--- config.mk ---
export PLATFORM = asap7
export DESIGN_NAME = uart_tx_arbiter
export DESIGN_NICKNAME = d
export VERILOG_FILES = /design/src/rtl/uart_tx_arbiter.sv
export SDC_FILE = /design/constraint.sdc
export NUM_CORES = 1
export LEC_CHECK = 0
export ABC_AREA = 1
export BUFFER_PORTS_ARGS = -buffer_cell BUFx2_ASAP7_75t_R
export CAP_MARGIN = 30
export CORE_UTILIZATION = 49
export CORNER = TC
export DETAILED_ROUTE_END_ITERATION = 10
export HOLD_SLACK_MARGIN = 10.0
export MAX_ROUTING_LAYER = M5
export PLACE_DENSITY = 0.79
export SLEW_MARGIN = 20
export SYNTH_ARGS = -nofsm -noshare
export SYNTH_HDL_FRONTEND = slang
export SYNTH_SLANG_ARGS = --single-unit
--- constraint.sdc ---
# times in ps, capacitances in fF
create_clock -name clk -period 320 [get_ports clk]
set_input_delay 64 -clock clk [delete_from_list [all_inputs] [get_ports clk]]
set_output_delay 64 -clock clk [all_outputs]
set_load 0.5 [all_outputs]
--- src/rtl/uart_tx_arbiter.sv ---
// Round-robin arbiter that lets four requesters share one UART transmitter.
// Latches the winner's byte and frame config, strobes the transmitter and reports completion.
module uart_tx_arbiter #(
  parameter int unsigned TIMEOUT = 8
) (
  input  logic        clk,
  input  logic        rst,
  input  logic [3:0]  req,
  input  logic [31:0] data,
  input  logic [15:0] cfg,
  input  logic        tx_available,
  output logic [3:0]  ack,
  output logic [1:0]  grant_id,
  output logic        busy,
  output logic        err,
  output logic        tx_flag,
  output logic [7:0]  tx_data,
  output logic        tx_d_num,
  output logic        tx_s_num,
  output logic [1:0]  tx_par
);

  typedef enum logic [1:0] {IDLE, LAUNCH, BUSY, DONE} state_e;

  state_e      state_q, state_d;
  logic [1:0]  last_q, last_d;
  logic [7:0]  cnt_q, cnt_d;
  logic [3:0]  ack_q, ack_d;
  logic [1:0]  grant_q, grant_d;
  logic        busy_q, busy_d;
  logic        err_q, err_d;
  logic        flag_q, flag_d;
  logic [7:0]  data_q, data_d;
  logic        dnum_q, dnum_d;
  logic        snum_q, snum_d;
  logic [1:0]  par_q, par_d;

  logic [1:0]  winner;
  logic        found;

  // Search starts just after the last grant; k=4 wraps back to the last grant itself.
  always_comb begin
    winner = last_q;
    found  = 1'b0;
    for (int k = 1; k <= 4; k++) begin
      if (!found && req[last_q + 2'(k)]) begin
        winner = last_q + 2'(k);
        found  = 1'b1;
      end
    end
  end

  always_comb begin
    state_d = state_q;
    last_d  = last_q;
    cnt_d   = cnt_q;
    ack_d   = 4'b0000;
    err_d   = 1'b0;
    grant_d = grant_q;
    flag_d  = flag_q;
    data_d  = data_q;
    dnum_d  = dnum_q;
    snum_d  = snum_q;
    par_d   = par_q;

    unique case (state_q)
      IDLE: begin
        flag_d = 1'b0;
        if (tx_available && found) begin
          data_d                  = data[{winner, 3'b000} +: 8];
          {dnum_d, snum_d, par_d} = cfg[{winner, 2'b00} +: 4];
          grant_d                 = winner;
          last_d                  = winner;
          flag_d                  = 1'b1;
          cnt_d                   = 8'd0;
          state_d                 = LAUNCH;
        end
      end
      LAUNCH: begin
        if (!tx_available) begin
          flag_d  = 1'b0;
          state_d = BUSY;
        end else if (cnt_q == 8'(TIMEOUT - 1)) begin
          // Transmitter never took the strobe: give up without acknowledging.
          flag_d  = 1'b0;
          err_d   = 1'b1;
          state_d = IDLE;
        end else begin
          cnt_d = cnt_q + 8'd1;
        end
      end
      BUSY: begin
        flag_d = 1'b0;
        if (tx_available) begin
          ack_d   = 4'b0001 << grant_q;
          state_d = DONE;
        end
      end
      DONE: begin
        state_d = IDLE;
      end
      default: state_d = IDLE;
    endcase

    busy_d = (state_d != IDLE);
  end

  always_ff @(posedge clk) begin
    if (!rst) begin
      state_q <= IDLE;
      last_q  <= 2'd3;
      cnt_q   <= 8'd0;
      ack_q   <= 4'b0000;
      grant_q <= 2'd0;
      busy_q  <= 1'b0;
      err_q   <= 1'b0;
      flag_q  <= 1'b0;
      data_q  <= 8'h00;
      dnum_q  <= 1'b1;
      snum_q  <= 1'b1;
      par_q   <= 2'b00;
    end else begin
      state_q <= state_d;
      last_q  <= last_d;
      cnt_q   <= cnt_d;
      ack_q   <= ack_d;
      grant_q <= grant_d;
      busy_q  <= busy_d;
      err_q   <= err_d;
      flag_q  <= flag_d;
      data_q  <= data_d;
      dnum_q  <= dnum_d;
      snum_q  <= snum_d;
      par_q   <= par_d;
    end
  end

  assign ack      = ack_q;
  assign grant_id = grant_q;
  assign busy     = busy_q;
  assign err      = err_q;
  assign tx_flag  = flag_q;
  assign tx_data  = data_q;
  assign tx_d_num = dnum_q;
  assign tx_s_num = snum_q;
  assign tx_par   = par_q;

endmodule

==> results of run 1 <==
[stage by stage]
step	std cells	setup WS, ps	total power (W)	setup TNS (ps)
after floorplan	302	-0.6739	0.0005523	-5.391
after global placement	446	-2.307	0.0006386	-3.833
after detailed placement	446	-6.970	0.0006426	-28.79
after CTS	456	0.8970	0.0007671	0
after global routing	465	-7.107	0.0008244	-56.31
final	465	5.257	0.0007955	0
[power breakdown]
group          total (W)  switching (W)  internal (W)
sequential      0.000166      0.0000127      0.000154
clock           0.000117      0.0000446     0.0000728
combinational   0.000512       0.000287      0.000225
[critical path, cell delays in order, from the launching register on]
cell      delay, ps
DFFHQNx1         63
BUFx6f           27
AND2x2           25
NOR2x1           25
NAND2x2          19
NAND2x2          20
OR2x2            28
NAND2x1          11
OAI21x1          22
BUFx6f           30
OAI21x1          16
AOI21x1          13
[what timing repair did]
action | 4_1_cts | 5_1_grt
gates cloned | 1 | 5
setup buffers | 1 | 4
setup endpoints to repair | 9 | 18
pin swaps | 2 | 7
resized for setup | 5 | 10
[layout by cell type (no fill, tap or decap), types with 4 or more instances in the layout]
master    count
BUFx2        82
NOR2x1       16
AO21x1       18
DFFHQNx1     32
XOR2x2        4
OA21x2       15
BUFx6f       12
AOI21x1      35
AND2x2       22
AND3x1        6
OAI21x1      42
BUFx3        17
INVx1        39
NAND2x2       6
NAND2x1      24
OR3x1         6
[logic make-up after synthesis]
family / count (synthesis) / synth area share
compound gates: 115 / 0.3667
flops: 33 / 0.2737
simple gates: 91 / 0.2443
xor+xnor: 5 / 0.02323
buf+inv: 58 / 0.09208
[worst min-delay path by stage]
stage	depth (start not counted)	start	endpoint
final	2	tx_available	err
after CTS	2	tx_available	err
after detailed placement	1	cnt_q[3]	cnt_q[3]
after floorplan	1	cnt_q[3]	cnt_q[3]
after global placement	1	cnt_q[3]	cnt_q[3]
after global routing	2	tx_available	err
[routing by layer]
layer / wire, um / up-vias / global-route usage
M1: - / 1188 / -
M2: 276 / 1519 / 0.1774
M3: 372 / 172 / 0.1721
M4: 61 / 40 / 0.02388
M5: 33 / 0 / 0.03098
M6: 0 / 0 / -
M7: 0 / - / -
[layout make-up]
| class | instances | area [um^2] |
|---|---|---|
| Fill cell | 365 | 24.06 |
| Multi-Input combinational cell | 212 | 22.67 |
| Sequential cell | 33 | 9.637 |
| Timing Repair Buffer | 107 | 9.113 |
| Inverter | 43 | 2.012 |
| Tap cell | 62 | 1.808 |
| Clock buffer | 8 | 1.210 |
[sequential cells by signal (all words and copies together) (netlist names)]
name      flops
last_q        2
tx_s_num      1
tx_d_num      1
tx_flag       1
busy          1
grant_id      2
tx_data       8
state_q       2
cnt_q         8
tx_par        2
err           1
ack           4
==> metrics.md, run 1 <==
| Metric | Value |
|---|---|
| Post-synth top flop | DFFHQNx1 |
| Die Width | 10.47 um |
| Pleak | 41.54 nW |
| Asr flop ratio synth | 0 |
| Clock sinks | 33 |
| Final nets | 457 |
| Worst Tran Pin Value | 54.31 ps |
| Largest net degree at the start of global routing | 25 |
| CTS tree | done |
| Fmax achieved | roughly 3200 MHz |
| Hold WC Path Type | input pin to flop |
| Core Rows | 31 |
| Reg2Reg Depth | 11 |
| Skew-Pair Late Insertion Delay | roughly 52 ps |
| IO Pins | 76 |
| Post-cts hold buffer count | 0 |
| Starting Density | 0.4985 |
| Worst Clk Skew | roughly 4.4 ps |
| ANT nets after route | 0 |
| Post-detail-place hpwl | 581.2 um |
| Overflow after GRT | 0 |
| Total wire length | 743 um |
| Average cell area after synthesis | 0.1164 um^2 |
| Max Cap Violations | 0 |
| Critical path peak fanout | 8 |
| TritonCTS buffer count | 5 |
| Status | completed |
| Endpoints failing hold | 0 |
| Syn Inst Count | 302 |
| Ant diodes | 0 |
| IO Port Bufs | 75 |
| Synth cell types | 30 |
| GPL Wtd Cong | 0.5678 |
| Syn nets | 357 |
| # DRC | 0 |
| Drt wl/cell | 1.598 um |
| Worst vdd ir | 4838 uV |
| Worst reg-to-reg setup slack | 5 ps |
| GRT Overall Usage | 0.1084 |
| Synth top area cells | DFFHQNx1 27%, OAI21x1 14%, AOI21x1 12% |
| Endpoints failing setup | 0 |
| Area grow syn2layout | 32.15% |
| RSZ-0062 raised after global routing | yes |
| Critical path launch point type | flop |
| Via Count | 2919 |
| Ys Warns | 1 |
| Placed standard-cell area | 43.68 um^2 |
| Slew Limit Fails | 0 |
| Post-synth top area cell | DFFHQNx1 |
| Top cells by count, synth | 42 x OAI21x1, 40 x INVx1, 35 x AOI21x1, 33 x DFFHQNx1, 27 x NAND2x1 |
| Design Area, Final | 46.45 um^2 |
| CP Data Arrival Time | 354 ps |
| Most common cell in the synthesized netlist | OAI21x1 |
| Minimum hold slack | between 20 and 30 ps |
| Pwr per Cell Area | 17130 nW/um^2 |
| Fin crit period | 314.7 ps |
| Core Region | 70.51 um^2 |
| Final core occ | 0.6588 |
| Die Span Y | about 10 um |
| Top-area cell type share of the netlist area | 0.2737 |
| Die ar. | 109.6 um^2 |
| Initial DRT Pass Iterations | 2 |
| Clock transition at path regs | 34 ps |
| CP Capture Point | tx_data[3] |
| Worst r2r dst | tx_data[3] |
| Reg2reg start | last_q[0] |
| Crit end category | flop |
| Vias in the first global route | ~2800 |
| Fraction of layout cells with a size suffix above 1 | 0.4293 |
| CTS HTree Levels | 2 |
| Slew headroom | 0.8303 |
| Longest Clk Path Bufs | 2 |
| Fraction of the yosys area taken by sequential cells | 0.2737 |
| Final worst path period share | 0.9836 |
| First-pass GRT wire length | 1204 um |
| DRT iter0 DRCs | 40 |
| Post-synthesis register bit count | 33 |
| Vias/cell | approximately 6.3 |
| Worst setup startpoint | last_q[0] |
| Setup CP Type | flop to flop |
| Critical Path RT | approximately 360 ps |
| Syn Std Cell Area | 35.15 um^2 |
| Root buffer cell | BUFx2 |
No activity file was read; power rests on OpenSTA's default activity.
==> run 2, diff against run 1 <==
Settings changed: CORE_UTILIZATION 49 to 58, PLACE_DENSITY 0.79 to 0.87.
Clock period 320 ps to 380 ps, I/O delays scaled along.
==> run 2 against run 1 <==
Compared with the run above: flip-flop and latch count unchanged; critical path type unchanged; utilization is 7.2 points higher; largest power group unchanged; first-iteration DRC count increased by 18%; critical endpoint is now tx_data[0]; highest routed layer unchanged; global-route usage grew 1.1 points.
==> metrics.md, run 2 (synthesis gave the netlist of run 1 again) <==
| Metric | Value |
|---|---|
| WL M3 | 346 um (-7.0%) |
| Setup CP Type | flop to flop |
| GRT Overall Usage | 0.1197 (+0.01128) |
| Fin crit period | 358.4 ps (+43.66 ps) |
| Clock sinks | 33 (unchanged) |
| Largest net degree at the start of global routing | 25 (unchanged) |
| Total wire length | 693 um (-6.7%) |
| Final nets | 434 (-5.0%) |
| Die ar. | 95.75 um^2 (-13%) |
| Post-CTS Setup Bufs | 0 (-1) |
| CTS tree | done |
| CTS HTree Levels | 2 (unchanged) |
| Design Area, Final | 42.65 um^2 (-8.2%) |
| Pwr per Cell Area | 13310 nW/um^2 (-22%) |
| Critical path launch point type | flop |
| Hold WC Path Type | input pin to flop |
| Fmax achieved | 2790 MHz (-12%) |
| Clock transition at path regs | 33 ps (about the same) |
| Max Used Layer | M5 |
| Max Cap Violations | 0 (unchanged) |
| Core Region | 58.38 um^2 (-17%) |
| Via Count | 2799 (-4.1%) |
| ANT nets after route | 0 (unchanged) |
| IO Pins | 76 (unchanged) |
| Most common cell after layout, fill and taps aside | BUFx2 |
| Slew headroom | 0.7588 (-0.07148) |
| Area grow syn2layout | 21.32% |
| Placed standard-cell area | 41.84 um^2 (-4.2%) |
| Overflow after GRT | 0 (unchanged) |
| Post-detail-place hpwl | 568.6 um (-2.2%) |
| Drt wl/cell | 1.589 um (-0.53%) |
| Longest Clk Path Bufs | 2 (unchanged) |
| Vias in the first global route | 2820 (+0.82%) |
| Critical path peak fanout | 20 (+12) |
| Starting Density | 0.6021 (+0.1036) |
| First-pass GRT wire length | 1173 um (-2.6%) |
| M2 WL | 255 um (-7.6%) |
| Vias/cell | 6.420 (+2.3%) |
| Final worst setup slack | 21.60 ps (+16.34 ps) |
| Commonest cells after routing, fill and taps aside | 80 x BUFx2, 42 x OAI21x1, 40 x INVx1 |
| Setup TNS | 0 ps (unchanged) |
| CTS-repair resized insts | 0 (-5) |
| IO Port Bufs | 75 (unchanged) |
| Worst vdd ir | 4707 uV (-2.7%) |
| Worst Tran Pin Value | 77.18 ps (+22.87 ps) |
| Final core occ | 0.7305 (+0.07171) |
| Pre-CTS WS | 29.54 ps (+36.51 ps) |
| Core Rows | 28 (-9.7%) |
| Die Width | 9.785 um (-6.5%) |
| Post-cts hold buffer count | 0 (unchanged) |
| Die Span Y | 9.785 um (-6.5%) |
| Root buffer cell | BUFx2 |
| Status | completed |
| DRT iter0 DRCs | 47 (+18%) |
| Slew Limit Fails | 0 (unchanged) |
| Initial DRT Pass Iterations | 2 (unchanged) |
| Crit end category | flop |
| Tot Pwr | 0.0005675 W (-29%) |
| TritonCTS buffer count | 5 (unchanged) |
| Pleak | 35.28 nW (-15%) |
| CP Data Arrival Time | 397 ps (+42 ps) |
| # DRC | 0 (unchanged) |
| Final worst path period share | 0.9432 (-0.04041) |
| Endpoints failing setup | 0 (unchanged) |
| Worst Clk Skew | 4.538 ps (+0.1114 ps) |
| Fraction of layout cells with a size suffix above 1 | 0.3789 (-0.05033) |
| Critical Path RT | 418 ps (+59 ps) |
| Skew-Pair Late Insertion Delay | 51 ps (about the same) |
| WL M4 | 51 um (-16%) |
| Ant diodes | 0 (unchanged) |
| Endpoints failing hold | 0 (unchanged) |
| RSZ-0062 raised after global routing | no |
| GPL Wtd Cong | 0.5833 (+2.7%) |
-- run 2: cell types whose count changed in the layout (fill, tap and decap cells not counted), sizes merged --
cell	before	now
NOR2	19	18
BUF	115	93
-- run 2: final timing paths --
check / startpoint / to / slack [ps] / cells past startpoint
min: tx_available / err / 39 / 2
max reg2reg: last_q[0] / tx_data[0] / 22 / 12
max: last_q[0] / tx_data[0] / 22 / 12
min reg2reg: cnt_q[3] / cnt_q[3] / 56 / 1
-- run 2: per-layer routing --
metal / global-route usage / vias to the layer above
M1: - / 1141
M7: - / -
M3: 0.1864 / 162
M2: 0.1968 / 1455
M6: - / 0
M4: 0.01927 / 41
M5: 0.04541 / 0
-- run 2: critical path: stages (launching register included) --
cell and delay (ps):
DFFHQNx1 55, BUFx3 33, INVx4 19, NAND2x1 19, AOI21x1 13, NOR2x1 27, NAND2x1 27, AOI21x1 29
BUFx3 47, OAI21x1 17, NAND2x1 19, AOI21x1 12, AOI21x1 14
-- run 2: stage by stage --
stage                     hold WS, ps  instances
after floorplan                 55.02        302
after global placement          56.27        428
after detailed placement        57.35        428
after CTS                       38.79        436
after global routing            36.78        436
final                           39.49        436
-- run 2: layout make-up --
type                    count  area [um^2]
multi-input cells         211        22.29
fillers                   330        15.73
well taps                  56        1.633
clock buffers               8       0.8019
flip-flops and latches     33        9.623
inverters                  43        1.954
repair buffers             85        6.342
-- run 2: where the power goes --
| group | switching [W] | internal, W |
|---|---|---|
| Combinational | 0.000221 | 0.000138 |
| Sequential | 0.0000108 | 0.000129 |
| Clock | 0.0000354 | 0.0000339 |
| Total | 0.000267 | 0.000301 |
==> run 3, diff against run 2 <==
Settings changed: CORE_MARGIN from default to 1, CORE_UTILIZATION 58 to 40, PLACE_DENSITY 0.87 to default.
==> run 3 against run 2 <==
Compared with the run above: worst hold slack got worse by 0.91 ps; power fell by 0.37%; final cell count up 2.5%; combinational power increased by 1%; clock-buffer cell count is 2 lower; non-clock buffer count decreased by 1; maximum frequency up 1.7%; sequential share of layout area decreased by 0.15 points; die area grew 35%; clock skew barely moved; critical path type unchanged; critical endpoint is now tx_data[2].
==> metrics.md, run 3 (synthesis gave the netlist of run 1 again) <==
| Metric | Value |
|---|---|
| Post-cts hold buffer count | 0 (unchanged) |
| Hold Startpoint | tx_available |
| IO Pins | 76 (unchanged) |
| RSZ-0062 raised after global routing | no |
| Largest net degree at the start of global routing | 25 (unchanged) |
| GPL Wtd Cong | 0.5664 (-2.9%) |
| Status | completed |
| Fillers | 493 (+49%) |
| Comb power frac | 0.640 (+0.009) |
| WL M3 | 307 um (-11%) |
| Crit end category | flop |
| Die Span Y | 11.37 um (+16%) |
| Endpoints failing setup | 0 (unchanged) |
| ANT nets after route | 0 (unchanged) |
| Starting Density | 0.4099 (-0.1923) |
| Fmax achieved | 2837 MHz (+1.7%) |
| CTS HTree Levels | 2 (unchanged) |
| CP Data Arrival Time | 392 ps (-5 ps) |
| CTS tree | done |
| Hold WC Path Type | input pin to flop |
| Worst setup startpoint | last_q[0] |
| Slowest CP cell | DFFHQNx1 |
| IO Port Bufs | 75 (unchanged) |
| Vias/cell | 5.960 (-7.2%) |
| Reg2Reg Depth | 12 (unchanged) |
| Hold Path Stages | 2 (unchanged) |
| Worst path max stage delay | 54 ps (about the same) |
| Worst reg-to-reg setup slack | 28 ps (+6 ps) |
| WL M4 | 60 um (+18%) |
| Worst Tran Pin Value | 81.13 ps (+3.952 ps) |
| Pleak | 35.27 nW (about the same) |
| Core Region | 85.76 um^2 (+47%) |
| First-pass GRT wire length | 1194 um (+1.8%) |
| GRT Overall Usage | 0.09401 (-0.02573) |
| DRT iter0 DRCs | 39 (-17%) |
| Internal power | 0.0002956 W (-1.6%) |
| Overflow after GRT | 0 (unchanged) |
| CP Capture Point | tx_data[2] |
| Ant diodes | 0 (unchanged) |
| Setup TNS | 0 ps (unchanged) |
| M2 WL | 304 um (+19%) |
| # DRC | 0 (unchanged) |
| TritonCTS buffer count | 5 (unchanged) |
| Critical path peak fanout | 12 (-40%) |
| Commonest cells after routing, fill and taps aside | 80 x BUFx2, 42 x OAI21x1, 40 x INVx1 |
| Critical path launch point type | flop |
| Worst r2r dst | tx_data[2] |
| Slew Limit Fails | 0 (unchanged) |
| CP dominant cell by count | NAND2x1 |
| Minimum hold slack | 38.58 ps (-0.9122 ps) |
| Area grow syn2layout | 22.15% |
| Skew-Pair Late Insertion Delay | 53 ps (about the same) |
| Vias in the first global route | 2702 (-4.2%) |
| Post-CTS Setup Bufs | 0 (unchanged) |
| Fin crit period | 352.4 ps (-5.964 ps) |
| Most common cell after layout, fill and taps aside | BUFx2 |
| Longest Clk Path Bufs | 2 (unchanged) |
| Reg2reg start | last_q[0] |
| Clock transition at path regs | 33 ps (about the same) |
| CTS-repair resized insts | 0 (unchanged) |
| Power share of the clock group | 0.113 (-0.009) |
| Pwr per Cell Area | 13170 nW/um^2 (-1.0%) |
| Worst vdd ir | 3896 uV (-17%) |
| Total wire length | 701 um (+1.2%) |
| Crit path cell chain | BUFx3 > INVx4 > NAND2x1 > AOI21x1 > NOR2x1 > NAND2x1 > OR2x2 > NAND2x1 > OAI21x1 > BUFx3 > OAI21x1 > AOI21x1 |
| Switch share | 0.4771 (+0.006761) |
| Clock sinks | 33 (unchanged) |
| Slew headroom | 0.7465 (-0.01235) |
| Final core occ | 0.5007 (-0.2298) |
| Via Count | 2664 (-4.8%) |
| Die Width | 11.37 um (+16%) |
| Drt wl/cell | 1.568 um (-1.3%) |
| Initial DRT Pass Iterations | 2 (unchanged) |
| Final nets | 433 (-0.23%) |
| Setup CP Type | flop to flop |
| Die ar. | 129.4 um^2 (+35%) |
| Fraction of layout cells with a size suffix above 1 | 0.3773 (-0.001639) |
| Max Cap Violations | 0 (unchanged) |
| Critical Path RT | 419 ps (about the same) |
| Final worst path period share | 0.9275 (-0.01569) |
| Core Rows | 34 (+21%) |
| Post-detail-place hpwl | 572.2 um (+0.63%) |
| Worst Clk Skew | 4.557 ps (+0.01906 ps) |
| Net Sw Power | 0.0002698 W (+1.1%) |
| Root buffer cell | BUFx2 |
| Endpoints failing hold | 0 (unchanged) |
| Reg power frac | 0.247 (about the same) |
==> run 3: power by group through the flow <==
stage,registers (W),logic [W],clock network [W]
after CTS,0.000140,0.000366,0.0000644
final,0.000140,0.000362,0.0000639
after detailed placement,0.000144,0.000365,0
after global placement,0.000144,0.000364,0
after global routing,0.000140,0.000384,0.0000679
after floorplan,0.000142,0.000312,0
==> run 3: how the worst min path moves through the flow <==
stage	endpoint	slack, ps
5_1_grt	err	36
3_5_place_dp	cnt_q[3]	57
2_1_floorplan	cnt_q[3]	55
4_1_cts	err	37
6_report	err	39
3_3_place_gp	cnt_q[3]	57
==> run 3: per-layer routing <==
layer  GRT usage  up-vias  share of wire
M3        0.1333      134           0.44
M1             -     1140              -
M7             -        -              0
M5       0.02517        0          0.041
M4       0.02811       37          0.086
M2        0.1677     1353           0.43
M6             -        0              0
==> run 3: per-stage QoR <==
step	instances	setup slack (ps)	cell area (um^2)	power, W
detailed placement	439	29.92	42.22	0.0005094
floorplan	302	55.34	35.15	0.0004538
finish	447	27.56	42.94	0.0005654
global route	447	6.660	42.94	0.0005923
CTS	447	29.16	42.94	0.0005696
global placement	439	32.83	42.22	0.0005083
==> run 3: cell type report <==
class	instances	area, um^2	share of cell area
tap	68	1.983	0.04618
clock buffer	6	0.5686	0.01324
sequential	33	9.623	0.2241
clock inverter	2	0.1458	0.003396
inverter	43	1.954	0.04550
multi-input combinational	211	22.29	0.5192
timing repair buffer	84	6.371	0.1484
==> run 3: worst max-delay path: cells and delay by family (launching register included) <==
kind | cells | cell delay (ps)
and+or+nand+nor | 5 | 117
buffers and inverters | 3 | 93
AOI/OAI and AO/OA | 4 | 66
DFF | 1 | 54
